===== src/rtl/dibu_pkg.sv =====
// Shared types for the dibu boot path: loader states and the checksum constant.
package dibu_pkg;

  typedef enum logic [2:0] {
    ST_LEN,
    ST_HI,
    ST_LO,
    ST_SUM,
    ST_RUN,
    ST_ERR
  } loader_state_t;

  localparam logic [7:0] LOADER_SUM_OK = 8'h00;

endpackage


===== src/rtl/code_loader.sv =====
// Boot loader: receives a LEN/data/SUM byte image, writes code words from address 0,
// and releases run only after the image checksum verifies.
//
// state | meaning
// LEN   | waiting for word-count byte (0 means 256 words)
// HI    | waiting for high byte of the current word
// LO    | waiting for low byte; accept schedules the memory write
// SUM   | waiting for checksum byte
// RUN   | image valid, datapath released
// ERR   | checksum mismatch, datapath held
module code_loader
  import dibu_pkg::*;
#(
  parameter int CODE_W = 16,
  parameter int ADDR_W = 8
) (
  input  logic              clk,
  input  logic              rst,
  input  logic              load_req,
  input  logic              in_valid,
  input  logic [7:0]        in_data,
  output logic              in_ready,
  output logic              run,
  output logic              code_w_en,
  output logic [ADDR_W-1:0] code_addr_in,
  output logic [CODE_W-1:0] code_in,
  output logic              err
);

  loader_state_t     state_q, state_d;
  logic [7:0]        len_q;
  logic [7:0]        words_q;
  logic [7:0]        sum_q;
  logic [7:0]        hi_q;
  logic [ADDR_W-1:0] addr_q;
  logic              w_en_q;
  logic [ADDR_W-1:0] w_addr_q;
  logic [CODE_W-1:0] w_data_q;

  logic       accept;
  logic       last_word;
  logic [7:0] sum_next;

  assign in_ready  = (state_q inside {ST_LEN, ST_HI, ST_LO, ST_SUM}) && !load_req;
  assign accept    = in_valid && in_ready;
  assign sum_next  = sum_q + in_data;
  // 8-bit wrap makes LEN=0 terminate after the 256th word
  assign last_word = (words_q + 8'd1) == len_q;

  assign run          = (state_q == ST_RUN);
  assign err          = (state_q == ST_ERR);
  assign code_w_en    = w_en_q;
  assign code_addr_in = w_addr_q;
  assign code_in      = w_data_q;

  always_comb begin
    state_d = state_q;
    case (state_q)
      ST_LEN: if (accept) state_d = ST_HI;
      ST_HI:  if (accept) state_d = ST_LO;
      ST_LO:  if (accept) state_d = last_word ? ST_SUM : ST_HI;
      ST_SUM: if (accept) state_d = (sum_next == LOADER_SUM_OK) ? ST_RUN : ST_ERR;
      ST_RUN: state_d = ST_RUN;
      ST_ERR: state_d = ST_ERR;
      default: state_d = ST_LEN;
    endcase
    if (load_req) state_d = ST_LEN;
  end

  always_ff @(posedge clk) begin
    if (rst) begin
      state_q  <= ST_LEN;
      len_q    <= '0;
      words_q  <= '0;
      sum_q    <= '0;
      hi_q     <= '0;
      addr_q   <= '0;
      w_en_q   <= 1'b0;
      w_addr_q <= '0;
      w_data_q <= '0;
    end else begin
      state_q <= state_d;
      w_en_q  <= 1'b0;
      if (accept) begin
        case (state_q)
          ST_LEN: begin
            len_q   <= in_data;
            sum_q   <= in_data;
            addr_q  <= '0;
            words_q <= '0;
          end
          ST_HI: begin
            hi_q  <= in_data;
            sum_q <= sum_next;
          end
          ST_LO: begin
            sum_q    <= sum_next;
            w_en_q   <= 1'b1;
            w_addr_q <= addr_q;
            w_data_q <= CODE_W'({hi_q, in_data});
            addr_q   <= addr_q + 1'b1;
            words_q  <= words_q + 8'd1;
          end
          default: ;
        endcase
      end
    end
  end

endmodule


===== config.mk =====
export PLATFORM = ihp-sg13g2
export DESIGN_NAME = code_loader
export DESIGN_NICKNAME = d
export VERILOG_FILES = /design/src/rtl/dibu_pkg.sv /design/src/rtl/code_loader.sv
export SDC_FILE = /design/constraint.sdc
export NUM_CORES = 1
export LEC_CHECK = 0
export BUFFER_PORTS_ARGS = -buffer_cell sg13g2_buf_2
export CORE_UTILIZATION = 49
export DETAILED_ROUTE_END_ITERATION = 7
export PLACE_DENSITY = 0.72
export RECOVER_POWER = 50
export SYNTH_ARGS = -nofsm -noshare
export SYNTH_HDL_FRONTEND = slang
export SYNTH_SLANG_ARGS = --single-unit

===== constraint.sdc =====
create_clock -name clk -period 2.1 [get_ports clk]
set_clock_uncertainty 0.1 [all_clocks]
set_input_delay 0.42 -clock clk [delete_from_list [all_inputs] [get_ports clk]]
set_output_delay 0.42 -clock clk [all_outputs]
set_load 0.02 [all_outputs]

==> impl_metrics.toml, run 1 <==
[routing]
highest_layer = "Metal4"
vias = 3579
ant_nets = 0
drt_first_pass_iters = 5
route.detailed.drc = 0
metal2Wirelength_microns = 7050
metal3_length_microns = 5820
metal4_length_microns = 494
drt_wl_total_microns = 13400
drt-wirelength-per-cell_microns = 21.5
drt-vias-per-instance = 5.74
dr.first_iter.drc_count = 259

[layout]
fillers = 844
drive_above_1_share_pct = 6.42
diodes = 0
syn2layout_area_growth_pct = 14.2
final_util_pct = 58.6
layout.nets = 625

[setup_path]
path_max_fanout = 6
worst_setup_path_start_kind = "flop"
r2r-start = "sum_q[0]"
critical_path_class = "flop to flop"
rr_worst_depth = 8
critPathCaptureType = "flop"
r2r_end = "sum_q[7]"
crit_arrival_ns = 1.79
reg2reg_slack_ns = 0.42
required_ns = 2.21

[logic_synthesis]
ys_seq_area_share_pct = 45.5
syn_inst = 492
ys_ff_latch = 68
syn_area_sq_mm = 0.00733
syn-mean-instance-area_sq_um = 14.9
synth_warnings = 1
ys_types = 32

[clock_network]
path_clk_slew_ns = 0.03
clock_latency_ns = 0.33
ctsHoldBuffers = 0
h-tree-depth = 4
cts_buffer_depth = 2
cts_tree = "built"
cts.repair.resized = 0
clock-sinks = 68
ctsRootBufferMaster = "buf_4"
postCtsSetupBuffers = 0
numCtsBuffers = 17

[timing]
drv_fanout = 1
relSlewSlack_pct = 83.1
fin_crit_ns = 1.68
final_hold_viol_count = 0
fmax_mhz = 596
holdWs_ns = 0.167
finalSetupViolCount = 0
rsz0062_at_grt = "false"
tns_ns = 0
drv_slew = 0
period_share_pct = 79.8
tightest_slew_ns = 0.423

[die]
die_h_microns = 157
placementRows = 31
io_pins = 40
dieArea_sq_mm = 0.0247
core_area_sq_mm = 0.0143
initial_core_util_pct = 51.3
die_w_microns = 157
n_tap_cell = 0

[grt]
grt_max_degree = 17
grt_use_total_pct = 7.66
gr-total-overflow = 0
grt_pass1_vias = 3621
antenna_found_initial = 0
grt_first_pass_wirelength_microns = 21900

[min_path]
holdCritStartpoint = "rst"
min_to = "len_q[5]"
min_path_cells = 2
holdCritPathClass = "input pin to flop"

[placement]
gp_congestion = 0.479
hpwl_microns = 10400
port_buffers = 39

[outcome]
status = "finished with violations"
violations = "max-fanout violations"

[pwr]
p_per_area_mw_per_mm2 = 354
finalPower_uw = 2960
ir_drop_mv = 10.7
p_leak_uw = 0.394

[run]
maxCapViolCount = 0
[state kept, by name, summed over array words and instances (netlist names)]
register / flops
addr_q: 8
state_q: 3
sum_q: 8
code_in: 16
code_w_en: 1
words_q: 8
hi_q: 8
code_addr_in: 8
len_q: 8
[cell usage after synthesis, drive strengths merged]
cell     n  area (sq um)
nand2   98           715
a21oi   68           617
dfrbpq  68          3330
nor2    50           367
buf     44           512
o21ai   23           209
nor3    15           136
nand3   14           127
a21o    13           165
and2    12           109
a22oi   11           119
inv     11          59.9
mux2    10           183
xor2    10           145
xnor2    9           131
nand2b   7          63.5
nand3b   5          63.5
nor4     5          54.4
or3      4          54.4
a221oi   3          43.5
and3     3          38.1
nor2b    3          27.2
or2      3          27.2
nand4    2          21.8
tiehi    1          7.26
[routing by layer]
layer	vias to the layer above	global-route usage [%]
Metal4	0	0.239
Metal1	1884	-
Metal2	1591	19.3
Metal3	104	11.9
Metal5	-	0
[area by class of cell]
cell class | count | area, sq um | area share [%]
clock buffer | 17 | 392 | 4.68
clock inverter | 12 | 65.3 | 0.780
inverter | 11 | 59.9 | 0.715
multi-input combinational | 368 | 3420 | 40.8
sequential | 68 | 3330 | 39.8
tie | 68 | 494 | 5.90
timing repair buffer | 79 | 611 | 7.31
[cells by family (layout without fill, tap and decap cells)]
logic type | Yosys count | in the layout | synth area share (%)
XOR/XNOR | 19 | 19 | 3.76
multiplexers | 10 | 10 | 2.50
AO/OA/AOI/OAI | 118 | 118 | 15.7
AND/OR/NAND/NOR | 221 | 221 | 24.6
flip-flops | 68 | 68 | 45.5
buffers and inverters | 55 | 119 | 7.80
other | 1 | 68 | 0.0991
[layout by cell type, fill, tap and decap left out, drive strengths merged, types with 5 or more instances in the layout]
master / Yosys / final
dfrbpq: 68 / 68
nor3: 15 / 15
nand3: 14 / 14
a22oi: 11 / 11
nand2: 98 / 98
mux2: 10 / 10
nand2b: 7 / 7
tiehi: 1 / 68
buf: 44 / 96
nor2: 50 / 50
a21oi: 68 / 68
nand3b: 5 / 5
and2: 12 / 12
xnor2: 9 / 9
inv: 11 / 23
nor4: 5 / 5
a21o: 13 / 13
xor2: 10 / 10
o21ai: 23 / 23
[power by group]
group	total (uW)	switching (uW)	internal, uW
clock network	966	376	590
registers	1790	13.0	1780
logic	203	132	71.1
[stage by stage]
step | cells | cell area, sq um | worst slack, ns
after floorplan | 559 | 7810 | 0.318
after global placement | 594 | 7970 | 0.221
after detailed placement | 594 | 7970 | 0.142
after CTS | 623 | 8420 | 0.444
after global routing | 623 | 8370 | 0.319
final | 623 | 8370 | 0.423
[how the worst max path moves through the flow]
stage / startpoint / to / slack (ns) / cells after the start
2_1_floorplan: in_data[0] / sum_q[7] / 0.32 / 11
6_report: sum_q[0] / sum_q[7] / 0.42 / 8
3_5_place_dp: in_data[0] / sum_q[7] / 0.14 / 9
4_1_cts: sum_q[0] / sum_q[7] / 0.44 / 8
5_1_grt: sum_q[0] / sum_q[7] / 0.32 / 8
3_3_place_gp: in_data[0] / sum_q[7] / 0.22 / 9
[critical path: stages (launching register included)]
cell and delay (ns):
dfrbpq_1 0.23, nand2_2 0.11, o21ai_1 0.17, nand2_1 0.14
and2_1 0.15, a21o_1 0.18, o21ai_1 0.17, mux2_1 0.20
a21o_1 0.11
Power figures use the tool's default switching activity.
==> run 2, diff against run 1 <==
Settings changed: PLACE_DENSITY 0.72 to 0.75.
Clock period 2.1 ns to 1.45 ns, I/O delays scaled along.
==> run 2 against run 1 <==
The run still ends with max-fanout violations unresolved. Count of clock-buffer cells in the layout stayed put. Die area stayed put. Non-clock buffer count is 49 higher. Via count is 5.7% higher. Wire length is 3.6% higher. Final cell count is 7.9% higher. Hold slack worse by 0.13 ns. Largest cell class unchanged. Highest routed layer unchanged.
==> impl_metrics.toml, run 2 (synthesized netlist as in run 1, its figures left out) <==
[outcome]
status = "finished with violations"
violations = "max-fanout violations"

[grt]
grt_first_pass_wirelength_microns = 22500
grt_use_total_pct = 7.85
grt_pass1_vias = 3761
antenna_found_initial = 0
gr-total-overflow = 0
grt_max_degree = 17

[routing]
drt-vias-per-instance = 5.63
drt-wirelength-per-cell_microns = 20.6
drt_wl_total_microns = 13900
vias = 3783
drt_first_pass_iters = 4
dr.first_iter.drc_count = 247
route.detailed.drc = 0
ant_nets = 0

[die]
die_w_microns = 157
dieArea_sq_mm = 0.0247
placementRows = 31
initial_core_util_pct = 51.3
io_pins = 40
die_h_microns = 157
n_tap_cell = 0
core_area_sq_mm = 0.0143

[layout]
layout_commonest_cell = "buf_1"
final_cell_mix = "buf_1 (99), nand2_1 (97), tiehi (68), a21oi_1 (65), dfrbpq_1 (64)"
multiInputGateArea_sq_mm = 0.00348
drive_above_1_share_pct = 9.67
seq_area_sq_mm = 0.00334
fillers = 792
syn2layout_area_growth_pct = 21.1
diodes = 0
largest_reg_flops = 16
layout.nets = 674

[clock_network]
path_clk_slew_ns = 0.03
cts_tree = "built"
clock_latency_ns = 0.33
ctsRootBufferMaster = "buf_4"
clock-sinks = 68
h-tree-depth = 4
ctsHoldBuffers = 0
numCtsBuffers = 17
cts_buffer_depth = 2

[placement]
dp_slack_ns = -0.143
port_buffers = 39
hpwl_microns = 10700
gp_congestion = 0.479

[timing]
drv_fanout = 1
relSlewSlack_pct = 91.3
tns_ns = 0
holdWs_ns = 0.0392
fin_ws_ns = 0.0290
fmax_mhz = 704
finalSetupViolCount = 0
period_share_pct = 98.0
fin_crit_ns = 1.42
tightest_slew_ns = 0.217
rsz0062_at_grt = "true"
final_hold_viol_count = 0
drv_slew = 0

[setup_path]
worst_setup_path_start_kind = "flop"
crit_arrival_ns = 1.54
critical_path_class = "flop to flop"
critPathCaptureType = "flop"
required_ns = 1.57
rr_worst_depth = 9
path_max_fanout = 7

[pwr]
p_per_area_mw_per_mm2 = 490
p_leak_uw = 0.371
ir_drop_mv = 7.58

[min_path]
holdCritPathClass = "input pin to flop"
min_path_cells = 2

[run]
maxCapViolCount = 0
[run 2: cell count changes in the layout (fill, tap and decap cells not counted), sizes merged]
cell / delta
buf: +49
[run 2: critical path, cell delays in order (launching register included)]
cell	delay [ns]
dfrbpq_2	0.21
a22oi_1	0.09
o21ai_1	0.11
o21ai_1	0.14
and2_1	0.13
a21o_1	0.12
buf_2	0.09
mux2_2	0.18
a21oi_2	0.07
a21o_1	0.07
[run 2: stage by stage]
| step | power [uW] | instances | utilization, % | area [sq um] |
|---|---|---|---|---|
| global placement | 2930 | 636 | 58.4 | 8350 |
| global route | 4500 | 672 | 62.1 | 8870 |
| CTS | 4360 | 666 | 61.8 | 8830 |
| finish | 4340 | 672 | 62.1 | 8870 |
| detailed placement | 2940 | 636 | 58.4 | 8350 |
| floorplan | 2870 | 559 | - | 7860 |
[run 2: layer usage]
layer / vias up / wire [microns] / share of wire, % / global-route usage, %
Metal5: - / 0 / 0 / 0
Metal4: 0 / 463 / 3.3 / 0.147
Metal3: 100 / 5730 / 41 / 11.4
Metal2: 1696 / 7660 / 55 / 21.0
Metal1: 1987 / - / - / -
[run 2: final timing paths]
kind,startpoint,to,slack [ns]
setup / recovery,sum_q[2],sum_q[7],0.03
hold / removal,load_req,state_q[2],0.04
setup reg to reg,sum_q[2],sum_q[7],0.03
hold reg to reg,code_in[8],code_in[8],0.19
[run 2: timing repair]
action,in CTS,in global routing
endpoints found under the setup margin,4,9
pin swaps,3,14
setup buffers,1,6
gates resized for setup,4,11
[run 2: layout make-up]
| cell class | instances | share of cell area [%] |
|---|---|---|
| Clock buffer | 17 | 4.42 |
| Sequential cell | 68 | 37.6 |
| Clock inverter | 12 | 0.736 |
| Inverter | 11 | 0.695 |
| Tie cell | 68 | 5.56 |
| Timing Repair Buffer | 128 | 11.7 |
| Multi-Input combinational cell | 368 | 39.2 |
[run 2: where the power goes]
part           internal, uW  switching [uW]
logic                   128             205
registers              2580            19.9
clock network           856             553
total                  3560             778
==> run 3, diff against run 2 <==
Settings changed: CELL_PAD_IN_SITES_DETAIL_PLACEMENT set to 1, CELL_PAD_IN_SITES_GLOBAL_PLACEMENT set to 1, CORE_UTILIZATION 49 to 43, PLACE_DENSITY 0.75 to 0.82.
==> run 3 against run 2 <==
The run ends with max-fanout violations, negative setup slack unresolved. Total power grew 1.1%. Critical path type unchanged. Global-route usage up 0.71 points. Design area about the same.
==> impl_metrics.toml, run 3 (synthesized netlist as in run 1, its figures left out) <==
[setup_path]
reg2reg_slack_ns = -0.01
critical_path_class = "flop to flop"
r2r-start = "sum_q[1]"
required_ns = 1.56
critPathCaptureType = "flop"
worst_setup_path_start_kind = "flop"
r2r_end = "sum_q[5]"
crit_arrival_ns = 1.57
rr_worst_depth = 10
path_max_fanout = 5

[clock_network]
path_clk_slew_ns = 0.04
cts_tree = "built"
cts_buffer_depth = 2
clock-sinks = 68
ctsRootBufferMaster = "buf_4"
ctsHoldBuffers = 0
numCtsBuffers = 17
clock_latency_ns = 0.33
h-tree-depth = 4

[timing]
drv_fanout = 1
finalSetupViolCount = 1
period_share_pct = 101
fmax_mhz = 685
relSlewSlack_pct = 90.4
tightest_slew_ns = 0.240
rsz0062_at_grt = "true"
fin_ws_ns = -0.0107
drv_slew = 0
fin_crit_ns = 1.46
final_hold_viol_count = 0

[layout]
layoutNonFillerInstCount = 670
layout.nets = 672
diodes = 0
drive_above_1_share_pct = 10.1
final_area_sq_mm = 0.00888
final_cell_mix = "buf_1 (102), nand2_1 (95), tiehi (68), a21oi_1 (66), dfrbpq_1 (64)"
layout_commonest_cell = "buf_1"
final_util_pct = 53.1
largest_reg_flops = 16
syn2layout_area_growth_pct = 21.1

[die]
initial_core_util_pct = 43.8
io_pins = 40
core_area_sq_mm = 0.0167
dieArea_sq_mm = 0.0274
die_w_microns = 166
die_h_microns = 166
placementRows = 34
n_tap_cell = 0

[placement]
hpwl_microns = 12600
dpl_cell_area_sq_mm = 0.00834
port_buffers = 39
dp_cells = 638
gp_congestion = 0.500
dp_slack_ns = -0.150

[routing]
drt_first_pass_iters = 4
drt-vias-per-instance = 5.75
route.detailed.drc = 0
drt_wl_total_microns = 16700
vias = 3853
drt-wirelength-per-cell_microns = 25.0
ant_nets = 0
dr.first_iter.drc_count = 168

[min_path]
min_path_cells = 2
holdCritStartpoint = "load_req"
holdCritPathClass = "input pin to flop"
min_to = "state_q[1]"

[outcome]
violations = "max-fanout violations, negative setup slack"
status = "finished with violations"

[grt]
grt_use_total_pct = 8.56
grt_max_degree = 17
grt_pass1_vias = 3980
grt_first_pass_wirelength_microns = 26500
antenna_found_initial = 0
gr-total-overflow = 0

[pwr]
p_leak_uw = 0.450
p_per_area_mw_per_mm2 = 495
finalPower_uw = 4390
ir_drop_mv = 6.85

[run]
maxCapViolCount = 0
-- run 3: area by class of cell --
| type | count | area (sq um) |
|---|---|---|
| Multi-Input combinational cell | 368 | 3520 |
| Fill cell | 1241 | 7840 |
| Clock inverter | 12 | 65.3 |
| Sequential cell | 68 | 3340 |
| Timing Repair Buffer | 126 | 1010 |
| Clock buffer | 17 | 392 |
| Inverter | 11 | 61.7 |
| Tie cell | 68 | 494 |
-- run 3: worst max-delay path: stages (launching register included) --
cell	delay (ns)
dfrbpq_2	0.20
a22oi_1	0.11
o21ai_1	0.11
o21ai_1	0.13
buf_1	0.10
buf_2	0.08
a21oi_2	0.09
buf_2	0.11
mux2_1	0.14
nand3_1	0.08
a21oi_1	0.08
-- run 3: per-stage QoR --
stage | hold slack, ns | TNS, ns
global route | 0.00607 | -0.337
global placement | 0.185 | -0.375
floorplan | 0.168 | -0.359
detailed placement | 0.189 | -0.734
CTS | 0.00868 | 0
finish | 0.0188 | -0.0107
-- run 3: how the worst max path moves through the flow --
stage | start | endpoint | slack [ns]
CTS | sum_q[1] | sum_q[7] | 0.004
floorplan | in_data[0] | sum_q[7] | -0.19
global placement | in_data[0] | sum_q[7] | -0.11
detailed placement | in_data[1] | state_q[0] | -0.15
finish | sum_q[1] | sum_q[5] | -0.01
global route | sum_q[5] | sum_q[7] | -0.1
-- run 3: layer usage --
metal | vias up | routed length, microns | global-route usage [%]
Metal4 | 2 | 402 | 0
Metal2 | 1781 | 9700 | 23.6
Metal5 | - | 18 | 0
Metal3 | 91 | 6620 | 12.0
Metal1 | 1979 | - | -
-- run 3: timing repair --
action                     4_1_cts  5_1_grt
setup endpoints to repair        3       13
pin swaps                        1        7
cloned                           0        0
setup buffers                    0        3
gates resized for setup          2       23
-- run 3: report_power, final --
part / switching, uW / total [uW] / internal (uW)
Clock: 584 / 1440 / 857
Sequential: 20.4 / 2600 / 2580
Combinational: 221 / 348 / 127
Total: 826 / 4390 / 3560
